$ cat config.mk
export PLATFORM = asap7
export DESIGN_NAME = alu_operand_stage
export DESIGN_NICKNAME = d
export VERILOG_FILES = /design/src/rtl/alu_operand_stage.sv
export SDC_FILE = /design/constraint.sdc
export NUM_CORES = 1
export LEC_CHECK = 0
export BUFFER_PORTS_ARGS = -buffer_cell BUFx2_ASAP7_75t_R
export CAP_MARGIN = 25
export CORE_AREA = 0.8 0.8 20.4 20.6
export CORNER = TC
export DETAILED_ROUTE_END_ITERATION = 10
export DIE_AREA = 0 0 21.2 21.4
export GPL_TIMING_DRIVEN = 0
export PLACE_DENSITY_LB_ADDON = 0.12
export SETUP_SLACK_MARGIN = 50.0
export SLEW_MARGIN = 15
export SYNTH_ARGS = -nofsm -noshare
export SYNTH_HDL_FRONTEND = slang
export SYNTH_SLANG_ARGS = --single-unit
$ cat constraint.sdc
# times in ps, capacitances in fF
create_clock -name clk -period 320 [get_ports clk]
set_input_delay 48 -clock clk [delete_from_list [all_inputs] [get_ports clk]]
set_output_delay 48 -clock clk [all_outputs]
set_load 0.5 [all_outputs]
$ cat src/rtl/alu_operand_stage.sv
// ALU operand stage: 2-entry skid FIFO between decode and execute,
// with Mem/Wb operand forwarding evaluated on the held head entry.
module alu_operand_stage #(
  parameter int WIDTH   = 32,
  parameter int REGBITS = 5
) (
  input  logic               clk,
  input  logic               rst_n,
  input  logic               in_valid,
  output logic               in_ready,
  input  logic [WIDTH-1:0]   RD1,
  input  logic [WIDTH-1:0]   RD2,
  input  logic [WIDTH-1:0]   ImmExt,
  input  logic               ALUSrc,
  input  logic [2:0]         ALUControlD,
  input  logic [REGBITS-1:0] Rs1,
  input  logic [REGBITS-1:0] Rs2,
  input  logic [REGBITS-1:0] RdD,
  input  logic               RegWriteD,
  input  logic [REGBITS-1:0] MemRd,
  input  logic               MemRegWrite,
  input  logic [WIDTH-1:0]   MemResult,
  input  logic [REGBITS-1:0] WbRd,
  input  logic               WbRegWrite,
  input  logic [WIDTH-1:0]   WbResult,
  input  logic               flush,
  output logic               out_valid,
  input  logic               out_ready,
  output logic [WIDTH-1:0]   SrcA,
  output logic [WIDTH-1:0]   SrcB,
  output logic [2:0]         ALUControl,
  output logic [REGBITS-1:0] RdE,
  output logic               RegWriteE
);

  typedef struct packed {
    logic [WIDTH-1:0]   rd1;
    logic [WIDTH-1:0]   rd2;
    logic [WIDTH-1:0]   imm;
    logic               alu_src;
    logic [2:0]         ctrl;
    logic [REGBITS-1:0] rs1;
    logic [REGBITS-1:0] rs2;
    logic [REGBITS-1:0] rd;
    logic               reg_write;
  } entry_t;

  entry_t     slot0;
  entry_t     slot1;
  entry_t     din;
  logic [1:0] count;
  logic       push;
  logic       pop;

  assign din = '{
    rd1:       RD1,
    rd2:       RD2,
    imm:       ImmExt,
    alu_src:   ALUSrc,
    ctrl:      ALUControlD,
    rs1:       Rs1,
    rs2:       Rs2,
    rd:        RdD,
    reg_write: RegWriteD
  };

  assign in_ready  = (count != 2'd2);
  assign out_valid = (count != 2'd0);
  assign push      = in_valid && in_ready;
  assign pop       = out_valid && out_ready;

  // slot0 is always the head; slot1 only holds the second entry
  always_ff @(posedge clk or negedge rst_n) begin
    if (!rst_n) begin
      count <= 2'd0;
      slot0 <= '0;
      slot1 <= '0;
    end else if (flush) begin
      count <= 2'd0;
    end else begin
      case (count)
        2'd0: begin
          if (push) begin
            slot0 <= din;
            count <= 2'd1;
          end
        end
        2'd1: begin
          if (push && pop) begin
            slot0 <= din;
          end else if (push) begin
            slot1 <= din;
            count <= 2'd2;
          end else if (pop) begin
            count <= 2'd0;
          end
        end
        2'd2: begin
          if (pop) begin
            slot0 <= slot1;
            count <= 2'd1;
          end
        end
        default: count <= 2'd0;
      endcase
    end
  end

  logic             mem_a;
  logic             wb_a;
  logic             mem_b;
  logic             wb_b;
  logic [WIDTH-1:0] fwd_a;
  logic [WIDTH-1:0] fwd_b;

  assign mem_a = MemRegWrite && (MemRd != '0) && (MemRd == slot0.rs1);
  assign wb_a  = WbRegWrite && (WbRd != '0) && (WbRd == slot0.rs1);
  assign mem_b = MemRegWrite && (MemRd != '0) && (MemRd == slot0.rs2);
  assign wb_b  = WbRegWrite && (WbRd != '0) && (WbRd == slot0.rs2);

  // Mem stage is younger than Wb, so it takes priority
  always_comb begin
    fwd_a = slot0.rd1;
    if (mem_a)
      fwd_a = MemResult;
    else if (wb_a)
      fwd_a = WbResult;
  end

  always_comb begin
    fwd_b = slot0.rd2;
    if (mem_b)
      fwd_b = MemResult;
    else if (wb_b)
      fwd_b = WbResult;
  end

  always_comb begin
    SrcA       = '0;
    SrcB       = '0;
    ALUControl = '0;
    RdE        = '0;
    RegWriteE  = 1'b0;
    if (out_valid) begin
      SrcA       = fwd_a;
      SrcB       = slot0.alu_src ? slot0.imm : fwd_b;
      ALUControl = slot0.ctrl;
      RdE        = slot0.rd;
      RegWriteE  = slot0.reg_write;
    end
  end

endmodule

==> metrics.md, run 1 <==
| Metric | Value |
|---|---|
| Cell chain of the critical path | XNOR2x2, OR5x2, BUFx6f, BUFx12f, OR3x1, AO32x2, BUFx3 |
| Post-synth design cell area | 196 sq um |
| Area leader, netlist | DFFASRHQNx1 |
| Post-synthesis simple-gate area fraction | 0.193 |
| DR DRC count | 0 |
| Main flop type after synthesis | DFFASRHQNx1 |
| Most frequent cell after synthesis | DFFASRHQNx1 |
| Net Sw Power | 965 uW |
| Most frequent cells after synthesis | DFFASRHQNx1, NOR2x1, AOI21x1, OA211x2, AO21x1 |
| Reg2reg end | slot1[29]$_DFFE_PN0P_ |
| Layout area overhead | 48.4% |
| Number of CTS-inserted buffers | 29 |
| Minimum clock period | 477 ps |
| Family with the most delay on the worst path | simple AND/OR/NAND/NOR gates |
| Area post-placement | 232 sq um |
| Final ANT Viol Nets | 0 |
| Pin count of the biggest net entering global routing | 73 |
| N_diodes | 0 |
| Worst skew pair latency | 106 ps |
| RSZ-0062 raised after global routing | yes |
| Setup violators final | 74 |
| Avg Inst Size Synth | 0.147 sq um |
| Global placement routability congestion | 0.620 |
| Die ar. | 454 sq um |
| M3 wire length | 3.36 mm |
| CP startpoint kind | flop |
| Post-synthesis adder-cell area fraction | 0 |
| CP bufs+invs | 3 |
| Seq pwr share | 0.420 |
| Worst EP arrival | 429 ps |
| Post-Route Skew | 7.88 ps |
| Sequential share of the synthesized area | 0.452 |
| Req. time, crit path | 272 ps |
| Final hold violations | 0 |
| PwrDens | 10500 nW/um^2 |
| CTS tree | built |
| I/O pin count | 272 |
| YS warnings | 1 |
| Top cell type's share of synthesized area | 0.452 |
| Gate Count Post-Synth | 1330 |
| GRT overflow | 0 |
| Worst hold path class | input pin to asynchronous set/reset pin |
| FP Rows | 73 |
| Core Region | 385 sq um |
| H-tree Lvls | 1 |
| Final max-slew violation count | 0 |
| Final Cell Area | 291 sq um |
| Max FO, Critical Path | 6 |
| Cell variety after synth | 35 |
| Failing checks | setup timing |
| CP startpoint | slot0[10]$_DFFE_PN0P_ |
| Switch share | 0.317 |
| Clk slew on worst S/H paths | 17 ps |
| Int Power | 2080 uW |
| Setup CP Type | flop to primary output |
| Flop2flop setup slack | 1 ps |
| First-pass GRT wire length | 9.75 mm |
| Combinational Power Share | 0.337 |
| Yosys reg bits | 234 |
| Slew HR | 0.601 |
| Port Buffer Count | 271 |
| M2 WL | 2.01 mm |
| Reg2Reg Depth | 11 |
| Vias | 18804 |
| Chip Width | 21.2 microns |
| Outcome | complete, but fails checks |
| Iter 0 DRT Violations | 690 |
| Number of max-cap violations | 0 |
| Final Util | 0.755 |
| CTS root buf | BUFx4 |
| Leak | 0.250 uW |
| Post-synthesis xor/xnor area fraction | 0.0167 |
| Vias in the first global route | 16997 |
| Clock network power share | 0.243 |
| Critical path destination | SrcB[24] |
| Clk buf depth | 3 |
| Synth area leaders | DFFASRHQNx1, AOI21x1, OA211x2, NOR2x1, AO21x1 |
| Via-to-Cell Ratio | 7.61 |
| Final Worst Setup Slack | -157 ps |
| Post-synthesis compound-gate area fraction | 0.275 |
| Post-Route WL | 6.68 mm |
| Initial core utilization | 0.509 |
| WL/cell | 2.70 microns |
| Nets@finish | 2501 |
| First-pass detailed-route iteration total | 5 |
| Achievable Freq | 2100 MHz |
| Tcrit/Tclk final | 1.49 |
| Transition time of the tightest slew-check pin | 128 ps |
| Clock net sink count | 234 |
| M4 WL | 1.07 mm |
| Crit path depth | 7 |
| Die Ht | 21.4 microns |
| Reg2reg start | count[1]$_DFFE_PN0P_ |
| Largest family of logic cells by synthesized area | compound AO/OA/AOI/OAI gates |
| Ratio of cells with drive above 1 in the final layout | 0.493 |
| Peak supply drop | 0.00348 V |
| All-Layer GR Usage | 0.173 |
| DPL Wire Length | 4.51 mm |
| Crit path capture type | primary output |
| Critical Path Slowest Stage Cell | DFFASRHQNx1 |
| Asr flop ratio synth | 1.00 |
| CP max stage delay | 67 ps |
power by group through the flow:
stage	Combinational (uW)	Clock (uW)	Sequential, uW
after floorplan	590	0	1240
after global placement	783	0	1270
after detailed placement	798	0	1270
after CTS	987	740	1270
after global routing	1060	770	1290
final	1030	741	1280
state kept, by name, indices dropped and copies added, names as in the netlist:
| name | cells |
|---|---|
| slot0 | 116 |
| slot1 | 116 |
| count | 2 |
layout make-up:
class | count | area (sq um)
plain buffers | 131 | 18.1
clock buffers | 50 | 7.23
clock inverters | 3 | 0.248
fillers | 1869 | 94.4
inverters | 37 | 1.71
multi-input cells | 929 | 99.4
flip-flops and latches | 234 | 88.7
well taps | 146 | 4.26
tie cells | 234 | 10.2
repair buffers | 708 | 61.0
per-layer routing:
metal,up-vias,track usage,part of all wire
M1,6465,-,-
M2,10267,0.378,0.30
M3,1800,0.364,0.50
M4,270,0.0661,0.16
M5,2,0.0384,0.037
M6,0,0,0
M7,-,0,0
cell usage in the layout (no fill, tap or decap), types with 2 or more instances in the layout:
cell,Yosys,layout
AND2x2,6,4
AND2x4,0,2
AND3x1,66,66
AND5x2,1,3
AO21x1,118,118
AO221x1,32,32
AO32x1,24,24
AO32x2,8,8
AOI21x1,148,148
BUFx12f,0,55
BUFx16f,0,2
BUFx2,99,615
BUFx24,0,3
BUFx3,16,116
BUFx4,1,4
BUFx4f,3,7
BUFx6f,12,52
BUFx8,0,34
DFFASRHQNx1,234,234
INVx1,37,35
INVx3,0,3
INVx5,0,2
NAND2x1,117,116
NAND2x2,1,2
NOR2x1,158,98
NOR2x2,2,62
OA211x2,148,148
OA21x2,2,2
OR2x2,3,2
OR3x1,64,64
OR5x1,2,2
TIEHIx1,1,234
XNOR2x1,4,4
XNOR2x2,6,6
XOR2x2,10,10
logic make-up after synthesis:
kind of cell | after synthesis
other cells | 1
simple gates | 425
flops | 234
xor+xnor | 20
buf+inv | 168
compound gates | 482
metrics by stage:
step	std cells	TNS [ps]	hold slack [ps]	total power, uW	setup WS, ps
after floorplan	1563	0	26.8	1830	4.93
after global placement	1980	-38613	57.8	2050	-176
after detailed placement	1983	-2945	58.4	2060	-47.7
after CTS	2448	-9359	0.0177	3000	-152
after global routing	2472	-10394	0.830	3120	-165
final	2472	-9587	5.04	3040	-157
timing repair:
action                                  in CTS  in global routing
hold endpoints to repair                   317                 14
pin swaps                                   58                 30
hold buffers                               341                 14
endpoints found under the setup margin     308                308
gates cloned                                31                  3
setup buffers                               40                  5
gates resized for setup                    370                 33
worst register-to-register path, stage delays in order (launching register included):
cell and delay [ps]:
DFFASRHQNx1 61, BUFx3 27, BUFx6f 18, AND2x4 19, BUFx6f 16, AND3x1 19
BUFx6f 26, BUFx6f 28, BUFx12f 19, BUFx12f 32, NOR2x1 15, AO21x1 17
how the worst min path moves through the flow:
stage	start	slack (ps)	cells past startpoint	to
after floorplan	rst_n	27	0	count[0]$_DFFE_PN0P_
after global placement	slot0[80]$_DFFE_PN0P_	58	1	slot0[80]$_DFFE_PN0P_
after detailed placement	slot0[55]$_DFFE_PN0P_	58	1	slot0[55]$_DFFE_PN0P_
after CTS	RD2[15]	0.02	4	slot1[67]$_DFFE_PN0P_
after global routing	ImmExt[15]	0.8	4	slot1[35]$_DFFE_PN0P_
final	rst_n	5	5	slot1[78]$_DFFE_PN0P_
No activity file was read; power rests on OpenSTA's default activity.
==> run 2: changes to the inputs <==
CORE_AREA = 0.8 0.8 19 19.2   (was 0.8 0.8 20.4 20.6)
DIE_AREA = 0 0 19.8 20   (was 0 0 21.2 21.4)
clock period = 607 ps   (was 320 ps; I/O delays follow)
==> run 2 against run 1 <==
The flow now finishes without violations. Cell area down 18%. Register-to-register slack better by 270 ps. Largest cell class unchanged. Combinational power decreased by 59%. First-iteration DRC count down 11%. Worst hold slack improved by 0.12 ps. Flip-flop and latch count is the same. Via count fell by 12%. Clock power fell by 45%. Clock skew increased by 0.92 ps. Sequential share of layout area is 6.6 points higher. Utilization fell by 3.8 points. Worst setup slack gained 240 ps. Critical endpoint is now SrcA[23].
==> metrics.md, run 2 (synthesis gave the netlist of run 1 again) <==
| Metric | Value |
|---|---|
| Outcome | finished, final reports clean |
| Clock network power share | 0.274 (+0.031) |
| Critical path destination | SrcA[23] |
| GRT overflow | 0 (unchanged) |
| Core Region | 333 sq um (-14%) |
| Pin count of the biggest net entering global routing | 88 (+21%) |
| Number of CTS-inserted buffers | 29 (unchanged) |
| Net Sw Power | 466 uW (-52%) |
| Commonest non-fill, non-tap cell in the layout | BUFx2 |
| Pwr Total | 1490 uW (-51%) |
| Combinational Power Share | 0.284 (-0.053) |
| Leak | 0.166 uW (-34%) |
| Req. time, crit path | 516 ps (+244 ps) |
| RSZ-0062 raised after global routing | no |
| CTS tree | built |
| Postcts setup bufs | 0 (-100%) |
| Transition time of the tightest slew-check pin | 172 ps (+44.3 ps) |
| CTS root buf | BUFx4 |
| PwrDens | 6260 nW/um^2 (-40%) |
| Vias in the first global route | 14717 (-13%) |
| Largest regs | slot0: 116 flops, slot1: 116 flops, count: 2 flops |
| Post-Route Skew | 8.79 ps (+0.916 ps) |
| CP startpoint kind | flop |
| Worst EP arrival | 433 ps (+3 ps) |
| Int Power | 1030 uW (-50%) |
| Die Ht | 20 microns (-6.5%) |
| Reg2reg end | slot0[21]$_DFFE_PN0P_ |
| Reg2Reg Depth | 7 (-4) |
| Iter 0 DRT Violations | 617 (-11%) |
| First-pass detailed-route iteration total | 4 (-1) |
| Post-Route WL | 5.59 mm (-16%) |
| Storage cell area | 88.7 sq um (unchanged) |
| H-tree Lvls | 1 (unchanged) |
| Reg2reg start | count[0]$_DFFE_PN0P_ |
| Clk buf depth | 3 (unchanged) |
| Worst hold path class | input pin to asynchronous set/reset pin |
| First-pass GRT wire length | 8.25 mm (-15%) |
| DPL Wire Length | 4.30 mm (-4.6%) |
| Tcrit/Tclk final | 0.863 |
| Clk slew on worst S/H paths | 16 ps (about the same) |
| Final hold violations | 0 (unchanged) |
| Post-CTS sizing | 0 (-100%) |
| N_diodes | 0 (unchanged) |
| Chip Width | 19.8 microns (-6.6%) |
| Max FO, Critical Path | 10 (+4) |
| Peak supply drop | 0.00181 V (-48%) |
| Achievable Freq | 1910 MHz |
| CP startpoint | slot0[14]$_DFFE_PN0P_ |
| Setup CP Type | flop to primary output |
| Ratio of cells with drive above 1 in the final layout | 0.342 (-0.151) |
| Setup violators final | 0 (-100%) |
| WL/cell | 2.76 microns (+2.2%) |
| Slew HR | 0.463 (-0.138) |
| Worst skew pair latency | 105 ps (about the same) |
| DR DRC count | 0 (unchanged) |
| Number of max-cap violations | 0 (unchanged) |
| Clock net sink count | 234 (unchanged) |
| All-Layer GR Usage | 0.166 (-0.00698) |
| Initial core utilization | 0.588 (+0.0797) |
| Final ANT Viol Nets | 0 (unchanged) |
| Fill count | 1817 (-2.8%) |
| FP Rows | 68 (-6.8%) |
| Minimum clock period | 524 ps |
| Port Buffer Count | 271 (unchanged) |
| Global placement routability congestion | 0.632 (+2.0%) |
| Crit path capture type | primary output |
| Die ar. | 396 sq um (-13%) |
| Nets@finish | 2065 (-17%) |
| Flop2flop setup slack | 268 ps (+267 ps) |
| Most frequent cells in the layout | BUFx2, DFFASRHQNx1, TIEHIx1 |
| Setup_tns | 0 ps (+9587 ps) |
| Switch share | 0.311 (-0.00567) |
| Vias | 16486 (-12%) |
| Layout area overhead | 21.8% |
| Via-to-Cell Ratio | 8.15 (+7.1%) |
| Footprint of the multi-input gates | 94.9 sq um (-4.6%) |
| Seq pwr share | 0.443 (+0.023) |
| Final max-slew violation count | 0 (unchanged) |
| I/O pin count | 272 (unchanged) |
==> run 2: worst max-delay path, cell delays in order (launching register included) <==
cell,delay (ps)
DFFASRHQNx1,77
XOR2x2,44
AND5x2,62
BUFx6f,34
AOI21x1,11
OR3x1,37
OA211x2,39
BUFx2,20
==> run 2: repair_timing <==
action                                  in CTS  in global routing
endpoints found under the setup margin       0                  0
hold buffers                                 1                  0
endpoints found under the hold margin       12                  0
==> run 2: through the flow <==
step / cells / setup WS, ps / hold slack, ps / utilization / instance area, sq um
global placement: 1970 / 81.9 / 57.8 / 0.690 / 230
CTS: 2024 / 83.2 / 4.39 / 0.717 / 239
detailed placement: 1972 / 157 / 58.2 / 0.693 / 231
floorplan: 1563 / 231 / 56.0 / - / 206
global route: 2024 / 71.7 / 0.978 / 0.717 / 239
finish: 2024 / 83.3 / 5.15 / 0.717 / 239
==> run 2: how the worst min path moves through the flow <==
| stage | from | to | slack [ps] | depth (start not counted) |
|---|---|---|---|---|
| 2_1_floorplan | slot0[52]$_DFFE_PN0P_ | slot0[52]$_DFFE_PN0P_ | 56 | 1 |
| 3_3_place_gp | slot0[81]$_DFFE_PN0P_ | slot0[81]$_DFFE_PN0P_ | 58 | 1 |
| 3_5_place_dp | slot0[54]$_DFFE_PN0P_ | slot0[54]$_DFFE_PN0P_ | 58 | 1 |
| 4_1_cts | RegWriteD | slot1[0]$_DFFE_PN0P_ | 4 | 2 |
| 5_1_grt | Rs1[3] | slot1[14]$_DFFE_PN0P_ | 1 | 2 |
| 6_report | rst_n | slot1[26]$_DFFE_PN0P_ | 5 | 2 |
==> run 2: per-layer routing <==
| layer | global-route usage | vias up | wire [microns] |
|---|---|---|---|
| M3 | 0.332 | 1712 | 2710 |
| M4 | 0.0562 | 243 | 968 |
| M2 | 0.392 | 8942 | 1690 |
| M7 | 0 | - | 0 |
| M1 | - | 5585 | - |
| M5 | 0.0377 | 4 | 218 |
| M6 | 0 | 0 | 1 |
==> run 2: power groups by stage <==
stage                     combinational (uW)  clock, uW  sequential [uW]
final                                    424        409              662
after detailed placement                 418          0              668
after global routing                     441        424              667
after global placement                   409          0              670
after floorplan                          309          0              653
after CTS                                419        408              660
==> run 2: final cells by class <==
class	instances	share of cell area
inverters	37	0.00678
plain buffers	131	0.0453
repair buffers	274	0.0871
clock inverters	1	0.000488
multi-input cells	927	0.397
tie cells	234	0.0429
well taps	136	0.0166
flip-flops and latches	234	0.371
clock buffers	50	0.0324
==> run 3: changes to the inputs <==
RECOVER_POWER = 100   (was unset)
==> run 3 against run 2 <==
Largest power group unchanged. Die area did not move. Largest cell class unchanged. Clock skew barely moved. Clock power barely moved. Register-to-register slack got worse by 13 ps. Critical path type unchanged. Sequential power barely moved. Highest routed layer is now M5. Worst setup slack got worse by 29 ps. The run now ends with slew limit unresolved.
==> metrics.md, run 3 (synthesis gave the netlist of run 1 again) <==
| Metric | Value |
|---|---|
| Iter 0 DRT Violations | 627 (+1.6%) |
| Non-filler cells in the finished layout | 2024 (unchanged) |
| Final max-slew violation count | 239 (+239) |
| Combinational Power Share | 0.282 (-0.002) |
| Port Buffer Count | 271 (unchanged) |
| Post-Route Skew | 8.83 ps (+0.0363 ps) |
| Layout area overhead | 21.1% |
| All-Layer GR Usage | 0.166 (unchanged) |
| I/O pin count | 272 (unchanged) |
| Transition time of the tightest slew-check pin | 443 ps (+271 ps) |
| Dpl cells | 1972 (unchanged) |
| H-tree Lvls | 1 (unchanged) |
| Core Region | 333 sq um (unchanged) |
| Clock network power share | 0.274 (about the same) |
| GRT overflow | 0 (unchanged) |
| Achievable Freq | 1810 MHz (-5.3%) |
| FP Rows | 68 (unchanged) |
| Most frequent cells in the layout | BUFx2, DFFASRHQNx1, TIEHIx1 |
| Nets@finish | 2065 (unchanged) |
| DR DRC count | 0 (unchanged) |
| Via-to-Cell Ratio | 8.11 (-0.45%) |
| Seq pwr share | 0.444 (about the same) |
| CP startpoint kind | flop |
| Switch share | 0.312 (about the same) |
| Die ar. | 396 sq um (unchanged) |
| Chip Width | 19.8 microns (unchanged) |
| Setup_tns | 0 ps (unchanged) |
| Worst hold path class | input pin to flop |
| Commonest non-fill, non-tap cell in the layout | BUFx2 |
| Crit path capture type | primary output |
| DPL Wire Length | 4.30 mm (unchanged) |
| Net Sw Power | 465 uW (-0.14%) |
| Ratio of cells with drive above 1 in the final layout | 0.340 (-0.00159) |
| Setup CP Type | flop to primary output |
| Number of CTS-inserted buffers | 29 (unchanged) |
| Place WS | 157 ps (unchanged) |
| CTS root buf | BUFx4 |
| Flop2flop setup slack | 255 ps (-13 ps) |
| Global placement routability congestion | 0.632 (unchanged) |
| Vias | 16411 (-0.45%) |
| Clock net sink count | 234 (unchanged) |
| Final hold violations | 0 (unchanged) |
| Final Cell Area | 237 sq um (-0.63%) |
| Initial core utilization | 0.588 (unchanged) |
| Minimum clock period | 553 ps (+29.3 ps) |
| N_diodes | 0 (unchanged) |
| Int Power | 1030 uW (-0.17%) |
| Failing checks | slew limit |
| Outcome | complete, but fails checks |
| Pwr Total | 1490 uW (-0.16%) |
| CTS tree | built |
| Worst EP arrival | 462 ps (+29 ps) |
| Setup violators final | 0 (unchanged) |
| RSZ-0062 raised after global routing | no |
| Final ANT Viol Nets | 0 (unchanged) |
| First-pass GRT wire length | 8.25 mm (unchanged) |
| Worst skew pair latency | 105 ps (about the same) |
| Pin count of the biggest net entering global routing | 88 (unchanged) |
| Number of max-cap violations | 0 (unchanged) |
| Die Ht | 20 microns (unchanged) |
| Final Worst Setup Slack | 54.0 ps (-29.3 ps) |
| Peak supply drop | 0.00181 V (+0.27%) |
| Clk slew on worst S/H paths | 16 ps (about the same) |
| Max FO, Critical Path | 10 (unchanged) |
| Clk buf depth | 3 (unchanged) |
| PwrDens | 6290 nW/um^2 (+0.47%) |
| Req. time, crit path | 516 ps (about the same) |
| Area post-placement | 231 sq um (unchanged) |
| Vias in the first global route | 14717 (unchanged) |
| Leak | 0.163 uW (-1.9%) |
| First-pass detailed-route iteration total | 4 (unchanged) |
| Tcrit/Tclk final | 0.911 (+0.0483) |
| Largest regs | slot0: 116 flops, slot1: 116 flops, count: 2 flops |
| WL/cell | 2.76 microns (about the same) |
| Slew HR | -0.385 (-0.848) |
| Post-Route WL | 5.59 mm (about the same) |
run 3: cell types whose count changed in the layout (fill, tap and decap cells not counted):
| cell | change |
|---|---|
| AND5x1 | +1 |
| AND5x2 | -1 |
| BUFx2 | +16 |
| BUFx24 | -2 |
| BUFx3 | -9 |
| BUFx6f | -4 |
| BUFx8 | -1 |
| NOR2x1 | +1 |
| NOR2x2 | -1 |
| OR5x1 | +1 |
| OR5x2 | -1 |
run 3: power groups by stage:
stage / clock network [uW] / registers (uW) / logic, uW
2_1_floorplan: 0 / 653 / 309
3_3_place_gp: 0 / 670 / 409
3_5_place_dp: 0 / 668 / 418
4_1_cts: 408 / 660 / 419
5_1_grt: 424 / 668 / 437
6_report: 409 / 663 / 421
run 3: final timing paths:
path	endpoint	depth (start not counted)	startpoint
min in group asynchronous	slot1[26]$_DFFE_PN0P_	2	rst_n
worst min register to register	slot0[58]$_DFFE_PN0P_	1	slot0[58]$_DFFE_PN0P_
max in group asynchronous	slot1[79]$_DFFE_PN0P_	3	rst_n
worst max-delay path	SrcA[0]	7	slot0[14]$_DFFE_PN0P_
worst min-delay path	slot1[5]$_DFFE_PN0P_	2	RdD[4]
worst max register to register	slot1[87]$_DFFE_PN0P_	8	count[0]$_DFFE_PN0P_
run 3: timing repair:
action | CTS | global route
resized for setup | 0 | 0
setup buffers | 0 | 0
endpoints found under the hold margin | 12 | 0
hold buffers | 1 | 0
run 3: through the flow:
stage,hold WS [ps],util
floorplan,56.0,-
finish,7.61,0.712
detailed placement,58.2,0.693
CTS,4.39,0.717
global route,0.978,0.712
global placement,57.8,0.690
run 3: metal layers:
layer	up-vias	wire length [microns]	GRT usage
M1	5585	-	-
M2	8807	1690	0.392
M3	1781	2720	0.332
M4	238	971	0.0562
M5	0	214	0.0377
M6	0	0	0
M7	-	0	0
run 3: layout make-up:
| type | count | area [sq um] |
|---|---|---|
| timing repair buffer | 274 | 20.0 |
| inverter | 37 | 1.62 |
| fill | 1824 | 95.8 |
| tap | 136 | 3.97 |
| buffer | 131 | 10.4 |
| tie | 234 | 10.2 |
| sequential | 234 | 88.7 |
| clock inverter | 1 | 0.117 |
| multi-input combinational | 927 | 94.6 |
| clock buffer | 50 | 7.73 |
run 3: critical path, cell delays in order (launching register included):
cell and delay, ps:
DFFASRHQNx1 77, XOR2x2 42, AND5x1 79, BUFx2 52
AOI21x1 14, OR3x1 29, OA211x2 38, BUFx2 21
